## config.mk

```make
export PLATFORM = asap7
export DESIGN_NAME = uart_rx_parity
export DESIGN_NICKNAME = d
export VERILOG_FILES = /design/src/rtl/uart_rx_parity.sv
export SDC_FILE = /design/constraint.sdc
export NUM_CORES = 1
export LEC_CHECK = 0
export BUFFER_PORTS_ARGS = -buffer_cell BUFx2_ASAP7_75t_R
export CORE_ASPECT_RATIO = 1.75
export CORE_MARGIN = 1.2
export CORE_UTILIZATION = 45
export CORNER = BC
export DETAILED_ROUTE_END_ITERATION = 7
export SYNTH_ARGS = -nofsm -noshare
export SYNTH_HDL_FRONTEND = slang
export SYNTH_SLANG_ARGS = --single-unit
```

## constraint.sdc

```tcl
# times in ps, capacitances in fF
create_clock -name CLK -period 250 [get_ports CLK]
set_input_delay 50 -clock CLK [delete_from_list [all_inputs] [get_ports CLK]]
set_output_delay 50 -clock CLK [all_outputs]
set_load 1 [all_outputs]
```

## src/rtl/uart_rx_parity.sv

```systemverilog
// UART receiver: 2-FF synchronised RX, start/8 data/optional parity/stop framing, with parity and framing error flags.
// Define UART_RX_PARITY_EN to include the parity bit (8x1 framing); leave it undefined for 8N1 with PARITY_ERR tied low.
module uart_rx_parity #(
  parameter int CLKS_PER_BIT = 868,
  parameter int PARITY_ODD   = 0
) (
  input  logic       CLK,
  input  logic       RST,
  input  logic       RX,
  output logic [7:0] DATA_OUT,
  output logic       DATA_VALID,
  output logic       PARITY_ERR,
  output logic       FRAME_ERR,
  output logic       BUSY
);

  localparam int TW = (CLKS_PER_BIT > 1) ? $clog2(CLKS_PER_BIT) : 1;
  localparam logic [TW-1:0] BIT_LAST  = TW'(CLKS_PER_BIT - 1);
  localparam logic [TW-1:0] HALF_LAST = TW'(CLKS_PER_BIT / 2 - 1);
  localparam logic ODD = (PARITY_ODD != 0);

  typedef enum logic [2:0] {
    S_IDLE    = 3'd0,
    S_START   = 3'd1,
    S_DATA    = 3'd2,
`ifdef UART_RX_PARITY_EN
    S_PARITY  = 3'd3,
`endif
    S_STOP    = 3'd4,
    S_DONE    = 3'd5,
    S_RECOVER = 3'd6
  } state_t;

  state_t          state_q, state_d;
  logic [TW-1:0]   timer_q, timer_d;
  logic [2:0]      bit_idx_q, bit_idx_d;
  logic [7:0]      shift_q, shift_d;
  logic            stop_bit_q, stop_bit_d;
  logic            rx_meta_q, rx_meta_d;
  logic            rx_s_q, rx_s_d;
  logic [7:0]      data_out_q, data_out_d;
  logic            data_valid_q, data_valid_d;
  logic            frame_err_q, frame_err_d;
`ifdef UART_RX_PARITY_EN
  logic            par_bit_q, par_bit_d;
  logic            parity_err_q, parity_err_d;

  function automatic logic parity_mismatch(input logic [7:0] d, input logic p);
    return p != ((^d) ^ ODD);
  endfunction
`endif

  always_comb begin
    state_d      = state_q;
    timer_d      = timer_q;
    bit_idx_d    = bit_idx_q;
    shift_d      = shift_q;
    stop_bit_d   = stop_bit_q;
    rx_meta_d    = RX;
    rx_s_d       = rx_meta_q;
    data_out_d   = data_out_q;
    data_valid_d = 1'b0;
    frame_err_d  = frame_err_q;
`ifdef UART_RX_PARITY_EN
    par_bit_d    = par_bit_q;
    parity_err_d = parity_err_q;
`endif
    case (state_q)
      S_IDLE: begin
        if (!rx_s_q) begin
          state_d   = S_START;
          timer_d   = '0;
          bit_idx_d = 3'd0;
        end
      end
      // Half a bit into the start bit: a high line here means it was a glitch.
      S_START: begin
        if (timer_q == HALF_LAST) begin
          timer_d = '0;
          state_d = rx_s_q ? S_IDLE : S_DATA;
        end else begin
          timer_d = timer_q + TW'(1);
        end
      end
      S_DATA: begin
        if (timer_q == BIT_LAST) begin
          timer_d            = '0;
          shift_d[bit_idx_q] = rx_s_q;
          bit_idx_d          = bit_idx_q + 3'd1;
          if (bit_idx_q == 3'd7) begin
`ifdef UART_RX_PARITY_EN
            state_d = S_PARITY;
`else
            state_d = S_STOP;
`endif
          end
        end else begin
          timer_d = timer_q + TW'(1);
        end
      end
`ifdef UART_RX_PARITY_EN
      S_PARITY: begin
        if (timer_q == BIT_LAST) begin
          timer_d   = '0;
          par_bit_d = rx_s_q;
          state_d   = S_STOP;
        end else begin
          timer_d = timer_q + TW'(1);
        end
      end
`endif
      S_STOP: begin
        if (timer_q == BIT_LAST) begin
          timer_d    = '0;
          stop_bit_d = rx_s_q;
          state_d    = S_DONE;
        end else begin
          timer_d = timer_q + TW'(1);
        end
      end
      S_DONE: begin
        data_out_d   = shift_q;
        frame_err_d  = ~stop_bit_q;
        data_valid_d = 1'b1;
`ifdef UART_RX_PARITY_EN
        parity_err_d = parity_mismatch(shift_q, par_bit_q);
`endif
        state_d = stop_bit_q ? S_IDLE : S_RECOVER;
      end
      // A held-low line after a bad stop bit must not be taken as a new start bit.
      S_RECOVER: begin
        if (rx_s_q) state_d = S_IDLE;
      end
      default: state_d = S_IDLE;
    endcase
  end

  always_ff @(posedge CLK) begin
    shift_q    <= shift_d;
    stop_bit_q <= stop_bit_d;
`ifdef UART_RX_PARITY_EN
    par_bit_q  <= par_bit_d;
`endif
    if (RST) begin
      state_q      <= S_IDLE;
      timer_q      <= '0;
      bit_idx_q    <= 3'd0;
      rx_meta_q    <= 1'b1;
      rx_s_q       <= 1'b1;
      data_out_q   <= 8'h00;
      data_valid_q <= 1'b0;
      frame_err_q  <= 1'b0;
`ifdef UART_RX_PARITY_EN
      parity_err_q <= 1'b0;
`endif
    end else begin
      state_q      <= state_d;
      timer_q      <= timer_d;
      bit_idx_q    <= bit_idx_d;
      rx_meta_q    <= rx_meta_d;
      rx_s_q       <= rx_s_d;
      data_out_q   <= data_out_d;
      data_valid_q <= data_valid_d;
      frame_err_q  <= frame_err_d;
`ifdef UART_RX_PARITY_EN
      parity_err_q <= parity_err_d;
`endif
    end
  end

  assign DATA_OUT   = data_out_q;
  assign DATA_VALID = data_valid_q;
  assign FRAME_ERR  = frame_err_q;
  assign BUSY       = (state_q != S_IDLE);
`ifdef UART_RX_PARITY_EN
  assign PARITY_ERR = parity_err_q;
`else
  // No parity bit on the wire, so the flag can never be raised.
  assign PARITY_ERR = ODD & 1'b0;
`endif

endmodule
```

Word level (Yosys, flattened, before mapping)
Cells that the tools add are included.
- $lt $le $gt $ge: 2
- $mul: 0
- bitwise logic cells: 1
- muxes and demuxes: 20
- div/mod/pow operators: 0
- equal/unequal tests: 14
- shifts and indexed selects: 0
- add/sub/neg operators: 2
- reduce and logical (&&, ||, !) cells: 11
- operators by type and width (kind ; number):
    $mux 10 ; 3
    $pmux 10 s3 ; 1
    $mux 3 ; 9
    $pmux 3 s6 ; 1
    $eq 3x3->1 const B ; 4
    $ne 2x2->1 const B ; 6
    $add 10x1->10 const B ; 1
    $eq 10x10->1 const B ; 1
    $eq 10x9->1 const B ; 1
    $bwmux 8 ; 1
    $pmux 3 s2 ; 1
    $reduce_and 2->1 ; 3
    $reduce_and 6->1 ; 1
    $reduce_bool 3->1 ; 2
    $lt 3x4->1 const B ; 1
    $add 3x1->3 const B ; 1
    $demux 1 s3 ; 1
    $eq 3x1->1 const B ; 1
    $eq 3x2->1 const B ; 1
    $ge 3x1->1 const B ; 1
    $logic_not 3->1 ; 1
    $reduce_and 3->1 ; 1
    $mux 1 ; 2
    $mux 2 ; 1
    other kinds (4) ; 4
- bits in latches: 0
- flip-flop bits (word level): 37
- ROM bits: 0
- input bits: 3
- memories kept: 0
- output and inout bits: 12
- memory bits (writable): 0

Depth between registers and ports, before layout
Gate-level depths: netlist (run 1).
- depth in word-level cells: 5
- gate-level depth with buffers: 7
- depth with buffers taken out: 6

Worst setup path before layout (run 1)
OpenSTA, ideal clock, no wires.
- path type: register -> register
- start point: reg state_q[0]
- end point: reg timer_q[8]
- data arrival time: 188.4 ps
- clock period less this slack: 203.6 ps
- setup slack: 46.4 ps
- stages on the path, launching flop included: 7
- buffers on the path: 0
- cells stage by stage: DFFHQNx1 -> INVx1 -> OA21x2 -> OR5x1 -> OR4x1 -> OAI21x1 -> OA211x2
- longest elaborated chain between the ends: 4
- elaborated cells between the ends (all ways): 9
- those cells by class: eq/ne (4); mux (1); reduce/logical (4)
- ends and longest elaborated chain (what ; line ; source):
    start: declaration ; 34 ; state_t state_q, state_d;
    start signal: assignment ; 157 ; state_q <= state_d;
    $eq 3x3->1 or $eq 3x2->1 (tied branches) ; 68 ; case (state_q)
    $reduce_or 2->1 (no line) ; -- ;
    $reduce_bool 3->1 (no line) ; -- ;
    $reduce_and 2->1 (no line) ; -- ;
    end signal: assignment ; 158 ; timer_q <= timer_d;
    end: declaration ; 35 ; logic [TW-1:0] timer_q, timer_d;
Parallel ways exist; a longest one is shown, timed or not.
A chain may end at the register's enable or synchronous reset.

Final worst setup path (run 1)
- start point: reg state_q[1]
- end point: reg timer_q[8]
Same word-level chain as after synthesis.

==> impl_metrics.toml, run 1 <==
[pwr]
power_w = 0.000687
power_frac_seq_pct = 40.5
p_per_area_nw_per_um2 = 22900
p_leak_nw = 19.2
switching_share_pct = 33.1
p_sw_w = 0.000227
p_int_w = 0.000460
peakVddDrop_v = 0.00951
combPwrFrac_pct = 36.1
power.share.clock_pct = 23.4

[sta]
hold_viol = 0
slew_viol_final = 0
finalSetupTns_ps = 0
worstMarginPinSlew_ps = 64.5
setup_viol = 0
rsz0062_at_grt = "false"
fin_crit_sh_pct = 89.3
skew_ps = 3.58
max_slew_margin_pct = 79.9
fmax_mhz = 4480
period_minus_slack_ps = 223

[global_routing]
grt_pass1_vias = 1705
overflow = 0
grtUsageTotal_pct = 5.46
grt_pass1_wl_um = 750
grt_max_degree = 21

[yosys]
synth_area_leader_cell = "DFFHQNx1"
ys_ff_latch = 37
synthCells = 206
syn_area_per_cell_um2 = 0.130
syn-cell-area_um2 = 26.7
yosysWarnings = 1
synthDistinctLibCells = 34
synth_nets = 209
synth_top_cell_area_share_pct = 40.4
synth_area_leaders = "DFFHQNx1 (40%), OA211x2 (7.0%), OAI21x1 (6.5%)"
ys_seq_area_share_pct = 40.4
synthArstFlopShare_pct = 0
synthFlopType = "DFFHQNx1"

[place]
port_buffers = 13
place_area_um2 = 29.1
dp_hpwl_um = 340
place_inst = 285
place_congestion = 0.510

[worst_setup_path]
end_kind = "flip-flop"
worstSetupPathType = "flip-flop to flip-flop"
crit_chain = "INVx4 -> OA21x2 -> OR5x1 -> OR4x1 -> OAI21x1 -> OA211x2"
worstPathRequired_ps = 281
slowest_stage = "DFFHQNx1"
crit_path_max_fanout = 8
r2r_cells = 6
cp_top_family = "simple AND/OR/NAND/NOR gates"
crit_path_max_incr_delay_ps = 66
critical_path_depth = 6
cp_data_arrival_time_ps = 254
crit_buf_inv = 1
start_kind = "flip-flop"

[drt]
dr.pass1.iters = 2
wl_um = 435
drcViolationCount = 0
via_per_inst = 5.87
ant_nets = 0
wire_per_inst_um = 1.48
vias = 1719
first_iter_violations = 19

[floorplan]
fp.dieW_um = 8.23
ios = 15
die_h_um = 12.6
num_rows = 37
core_um2 = 57.7
dieArea_um2 = 104
initial_core_util_pct = 46.3

[cts]
clock-root-buffer = "BUFx2"
tritoncts = "built"
cts.clk_slew.worst_paths_ps = 26
post-cts-setup-buffer-count = 0
cts_buffers = 5
cts.htree.levels = 2
clk_path_buf_depth = 2
ctsResizeCount = 0
cts_hold_buf = 0
clock-sinks = 37
clk_latency_ps = 38

[layout]
utilization_pct = 51.9
diodes = 0
nets = 221
fin_cells = 293
final_cell_mix = "DFFHQNx1 (37), INVx1 (23), BUFx2 (19)"
fillers = 330
area_growth_pct = 12.1
layout-drive-gt1-share_pct = 35.6
final_area_um2 = 30.0
final_common_cell = "DFFHQNx1"

[job]
drv_cap = 0

[min_path]
hold_class = "input pin to flip-flop"
min_path_cells = 2

[run_status]
outcome = "finished clean"
[per-layer routing]
layer	global-route usage [%]	part of all wire (%)	vias up	wire length [um]
M2	9.77	34	932	150
M3	12.8	57	65	248
M4	1.71	5.3	11	23
M1	-	-	711	-
M5	1.93	3.0	0	13
M7	0	0	-	0
M6	0	0	0	0
[power groups by stage]
| stage | clock network, W | registers [W] | logic (W) |
|---|---|---|---|
| 4_1_cts | 0.000163 | 0.000277 | 0.000248 |
| 3_3_place_gp | 0 | 0.000286 | 0.000244 |
| 2_1_floorplan | 0 | 0.000277 | 0.000235 |
| 5_1_grt | 0.000169 | 0.000279 | 0.000259 |
| 3_5_place_dp | 0 | 0.000287 | 0.000247 |
| 6_report | 0.000161 | 0.000278 | 0.000248 |
[path summary, 6_finish.rpt]
path / start / endpoint / slack [ps]
setup / recovery: state_q[1]$_SDFFE_PP0P_ / timer_q[8]$_SDFFE_PP0P_ / 27
setup reg to reg: state_q[1]$_SDFFE_PP0P_ / timer_q[8]$_SDFFE_PP0P_ / 27
hold / removal: RX / rx_meta_q$_SDFF_PP1_ / 23
hold reg to reg: rx_meta_q$_SDFF_PP1_ / rx_s_q$_SDFF_PP1_ / 32
[state kept, by name, summed over array words and instances (netlist names)]
signal	flops
timer_q	10
DATA_OUT	8
shift_q	8
bit_idx_q	3
state_q	3
DATA_VALID	1
FRAME_ERR	1
rx_meta_q	1
rx_s_q	1
stop_bit_q	1
[final cells by class]
cell class              count  area (um2)  share of cell area, %
flip-flops and latches     37        10.8                   36.0
clock buffers               8       0.904                   3.02
repair buffers             16        1.21                   4.04
tie cells                   1      0.0437                  0.146
multi-input cells         132        13.7                   45.7
inverters                  25        1.15                   3.84
well taps                  74        2.16                   7.20
[synth_stat cells (2+ instances only)]
master,n
AND5x1,3
AND2x4,2
NAND2x1,17
NAND2x2,2
DFFHQNx1,37
OR3x1,11
OR5x1,2
OR2x2,9
BUFx6f,3
AND2x2,13
OA21x2,4
AO21x1,4
INVx1,23
XNOR2x2,3
AND4x1,2
OAI21x1,15
AND3x1,12
NOR2x1,7
OA211x2,16
BUFx2,7
[stage by stage]
stage | hold WS, ps | setup slack [ps]
CTS | 22.9 | 30.1
global route | 21.4 | 24.4
detailed placement | 31.2 | 28.1
global placement | 30.7 | 31.4
floorplan | 30.4 | 46.4
finish | 23.2 | 26.8
[cell families after synthesis]
family / count (synthesis) / share of synthesized area (%)
XOR/XNOR: 4 / 2.45
AND/OR/NAND/NOR: 84 / 30.0
AO/OA/AOI/OAI: 44 / 18.8
flip-flops: 37 / 40.4
buffers and inverters: 36 / 8.18
other: 1 / 0.164
Note: power is estimated with default switching activity, not from simulation.
==> inputs of run 2 (changes only) <==
- CTS_BUF_LIST: unset -> BUFx4_ASAP7_75t_R BUFx8_ASAP7_75t_R BUFx16f_ASAP7_75t_R
==> impl_metrics.toml, run 2 (synthesized netlist as in run 1, its figures left out) <==
[run_status]
outcome = "finished clean"

[worst_setup_path]
cp_data_arrival_time_ps = 254
crit_path_max_incr_delay_ps = 64
r2r_cells = 6
crit_chain = "INVx4 -> OA21x2 -> OR5x1 -> OR4x1 -> OAI21x1 -> OA211x2"
critical_path_depth = 6
cp_top_family = "simple AND/OR/NAND/NOR gates"
crit_path_max_fanout = 8
slowest_stage = "DFFHQNx1"
crit_buf_inv = 1
start_kind = "flip-flop"
end_kind = "flip-flop"
worstSetupPathType = "flip-flop to flip-flop"
worstPathRequired_ps = 284

[drt]
first_iter_violations = 23
wire_per_inst_um = 1.49
dr.pass1.iters = 2
via_per_inst = 5.77
vias = 1690
ant_nets = 0
drcViolationCount = 0
wl_um = 436

[pwr]
p_per_area_nw_per_um2 = 22200
power_w = 0.000662
peakVddDrop_v = 0.00985
p_leak_nw = 19.0

[sta]
fmax_mhz = 4550
slew_viol_final = 0
period_minus_slack_ps = 220
finalSetupTns_ps = 0
rsz0062_at_grt = "false"
fin_crit_sh_pct = 87.8
worstMarginPinSlew_ps = 63.9
skew_ps = 2.50
hold_viol = 0
whs_ps = 21.6
max_slew_margin_pct = 80.0
setup_viol = 0

[layout]
nets = 221
largest_reg_flops = 10
top_register = "timer_q"
utilization_pct = 51.6
final_common_cell = "DFFHQNx1"
diodes = 0
layout-drive-gt1-share_pct = 35.6
fillers = 326
area_growth_pct = 11.5
final_cell_mix = "DFFHQNx1 (37), INVx1 (23), NAND2x1 (17)"

[global_routing]
overflow = 0
grt_max_degree = 21
grt_pass1_vias = 1712
grtUsageTotal_pct = 5.50
grt_pass1_wl_um = 754

[min_path]
min_path_cells = 2
hold_class = "input pin to flip-flop"

[cts]
cts.clk_slew.worst_paths_ps = 17
clock-sinks = 37
tritoncts = "built"
clk_latency_ps = 41
post-cts-setup-buffer-count = 0
cts_hold_buf = 0
clk_path_buf_depth = 2
ctsResizeCount = 0
clock-root-buffer = "BUFx4"
cts_buffers = 5
cts.htree.levels = 2

[floorplan]
dieArea_um2 = 104
initial_core_util_pct = 46.3
num_rows = 37
fp.dieW_um = 8.23
die_h_um = 12.6
core_um2 = 57.7
ios = 15

[place]
place_congestion = 0.510
dp_hpwl_um = 340
port_buffers = 13

[job]
drv_cap = 0
[run 2: cell count changes in the layout (fill, tap and decap cells not counted), sizes merged]
| cell | previous run | this run |
|---|---|---|
| INV | 25 | 27 |
| BUF | 24 | 22 |
[run 2: worst paths after layout]
check / startpoint / end / slack [ps]
max: state_q[1]$_SDFFE_PP0P_ / timer_q[8]$_SDFFE_PP0P_ / 30
min: RX / rx_meta_q$_SDFF_PP1_ / 22
max reg2reg: state_q[1]$_SDFFE_PP0P_ / timer_q[8]$_SDFFE_PP0P_ / 30
min reg2reg: rx_meta_q$_SDFF_PP1_ / rx_s_q$_SDFF_PP1_ / 31
[run 2: through the flow]
stage                     setup WS (ps)  std cells  cell area, um2
after floorplan                    46.4        206            26.7
after global placement             31.4        285            29.1
after detailed placement           28.1        285            29.1
after CTS                          32.1        293            29.8
after global routing               26.8        293            29.8
final                              30.4        293            29.8
[run 2: cell type report]
class / count / area [um2] / area share [%]
multi-input cells: 132 / 13.7 / 46.0
flip-flops and latches: 37 / 10.8 / 36.2
well taps: 74 / 2.16 / 7.24
repair buffers: 16 / 1.21 / 4.06
inverters: 25 / 1.15 / 3.87
clock buffers: 6 / 0.612 / 2.06
clock inverters: 2 / 0.117 / 0.392
tie cells: 1 / 0.0437 / 0.147
[run 2: where the power goes]
group / switching (W) / total, W / internal, W
clock: 0.0000747 / 0.000135 / 0.0000600
sequential: 0.0000222 / 0.000279 / 0.000257
combinational: 0.000130 / 0.000248 / 0.000118
[run 2: per-layer routing]
metal	routed length, um	vias to the layer above	GRT usage, %
M7	0	-	0
M6	0	0	0
M5	13	0	1.93
M4	19	11	1.71
M3	249	46	13.0
M2	153	922	9.77
M1	-	711	-
==> inputs of run 3 (changes only) <==
- BUFFER_PORTS_ARGS: -buffer_cell BUFx2_ASAP7_75t_R -> unset
- DONT_BUFFER_PORTS: unset -> 1
==> impl_metrics.toml, run 3 (synthesized netlist as in run 1, its figures left out) <==
[job]
drv_cap = 0

[place]
place_congestion = 0.524
dp_hpwl_um = 358
port_buffers = 0

[floorplan]
die_h_um = 12.6
fp.dieW_um = 8.23
dieArea_um2 = 104
core_um2 = 57.7
num_rows = 37
ios = 15
initial_core_util_pct = 46.3

[drt]
dr.pass1.iters = 2
first_iter_violations = 30
drcViolationCount = 0
via_per_inst = 6.03
wire_per_inst_um = 1.59
ant_nets = 0
wl_um = 448
vias = 1694

[sta]
fmax_mhz = 4520
hold_viol = 0
fin_crit_sh_pct = 88.5
worstMarginPinSlew_ps = 66.4
finalSetupTns_ps = 0
period_minus_slack_ps = 221
max_slew_margin_pct = 79.3
rsz0062_at_grt = "false"
whs_ps = 1.77
setup_viol = 0
slew_viol_final = 0
skew_ps = 1.78

[worst_setup_path]
crit_path_max_fanout = 8
worstPathRequired_ps = 284
r2r_start = "state_q[1]$_SDFFE_PP0P_"
cp-startpoint = "state_q[1]$_SDFFE_PP0P_"
end_kind = "flip-flop"
slowest_stage = "DFFHQNx1"
cp_top_family = "simple AND/OR/NAND/NOR gates"
r2r_cells = 6
worstReg2RegEnd = "timer_q[8]$_SDFFE_PP0P_"
crit_path_max_incr_delay_ps = 64
start_kind = "flip-flop"
cp_data_arrival_time_ps = 255
crit_chain = "INVx4 -> OA21x2 -> OR5x1 -> OR4x1 -> OAI21x1 -> OA211x2"
worstSetupPathType = "flip-flop to flip-flop"
endpoint = "timer_q[8]$_SDFFE_PP0P_"
rrSetupSlack_ps = 29
critical_path_depth = 6
crit_buf_inv = 1

[layout]
diodes = 0
layout-drive-gt1-share_pct = 31.9
nets = 209
largest_reg_flops = 10
final_common_cell = "DFFHQNx1"
fillers = 307
top_register = "timer_q"
area_growth_pct = 8.24
final_cell_mix = "DFFHQNx1 (37), INVx1 (23), NAND2x1 (17)"

[global_routing]
overflow = 0
grtUsageTotal_pct = 5.73
grt_pass1_wl_um = 773
grt_max_degree = 21
grt_pass1_vias = 1696

[cts]
cts.clk_slew.worst_paths_ps = 16
clk_latency_ps = 41
cts_buffers = 5
cts.htree.levels = 2
clk_path_buf_depth = 2
post-cts-setup-buffer-count = 0
clock-sinks = 37
clock-root-buffer = "BUFx4"
cts_hold_buf = 0
ctsResizeCount = 0
tritoncts = "built"

[run_status]
outcome = "finished clean"

[min_path]
hold_class = "input pin to flip-flop"

[pwr]
p_per_area_nw_per_um2 = 22700
peakVddDrop_v = 0.0103
p_leak_nw = 18.3
[run 3: per-stage QoR]
stage	worst slack (ps)	utilization [%]	area, um2	instances	power [W]
global placement	32.0	48.9	28.2	273	0.000526
floorplan	46.4	-	26.7	206	0.000512
CTS	31.5	50.1	28.9	281	0.000657
detailed placement	28.6	48.9	28.2	273	0.000529
global route	24.3	50.1	28.9	281	0.000678
finish	28.8	50.1	28.9	281	0.000656
[run 3: where the power goes]
part	leakage [nW]	internal, W	total (W)	switching, W
Sequential	5.70	0.000257	0.000277	0.0000203
Clock	0.522	0.0000599	0.000133	0.0000736
Combinational	12.1	0.000112	0.000246	0.000134
[run 3: area by class of cell]
cell class / count / area [um2] / area share [%]
Clock buffer: 6 / 0.612 / 2.12
Sequential cell: 37 / 10.8 / 37.3
Timing Repair Buffer: 4 / 0.350 / 1.21
Clock inverter: 2 / 0.117 / 0.403
Inverter: 25 / 1.15 / 3.98
Multi-Input combinational cell: 132 / 13.7 / 47.4
Tap cell: 74 / 2.16 / 7.46
Tie cell: 1 / 0.0437 / 0.151
[run 3: how the worst min path moves through the flow]
stage	startpoint	endpoint	slack, ps	cells past startpoint
2_1_floorplan	rx_meta_q$_SDFF_PP1_	rx_s_q$_SDFF_PP1_	30	1
3_3_place_gp	rx_meta_q$_SDFF_PP1_	rx_s_q$_SDFF_PP1_	31	1
3_5_place_dp	rx_meta_q$_SDFF_PP1_	rx_s_q$_SDFF_PP1_	31	1
4_1_cts	RST	state_q[2]$_SDFFE_PP0P_	1	1
5_1_grt	RST	state_q[2]$_SDFFE_PP0P_	0.5	1
6_report	RST	state_q[2]$_SDFFE_PP0P_	2	1
[run 3: per-layer routing]
metal / wire [um] / up-vias / part of all wire, % / global-route usage [%]
M1: - / 687 / - / -
M2: 140 / 942 / 31 / 9.50
M3: 270 / 49 / 60 / 14.0
M4: 24 / 16 / 5.4 / 1.87
M5: 13 / 0 / 2.9 / 2.04
M6: 0 / 0 / 0 / 0
M7: 0 / - / 0 / 0
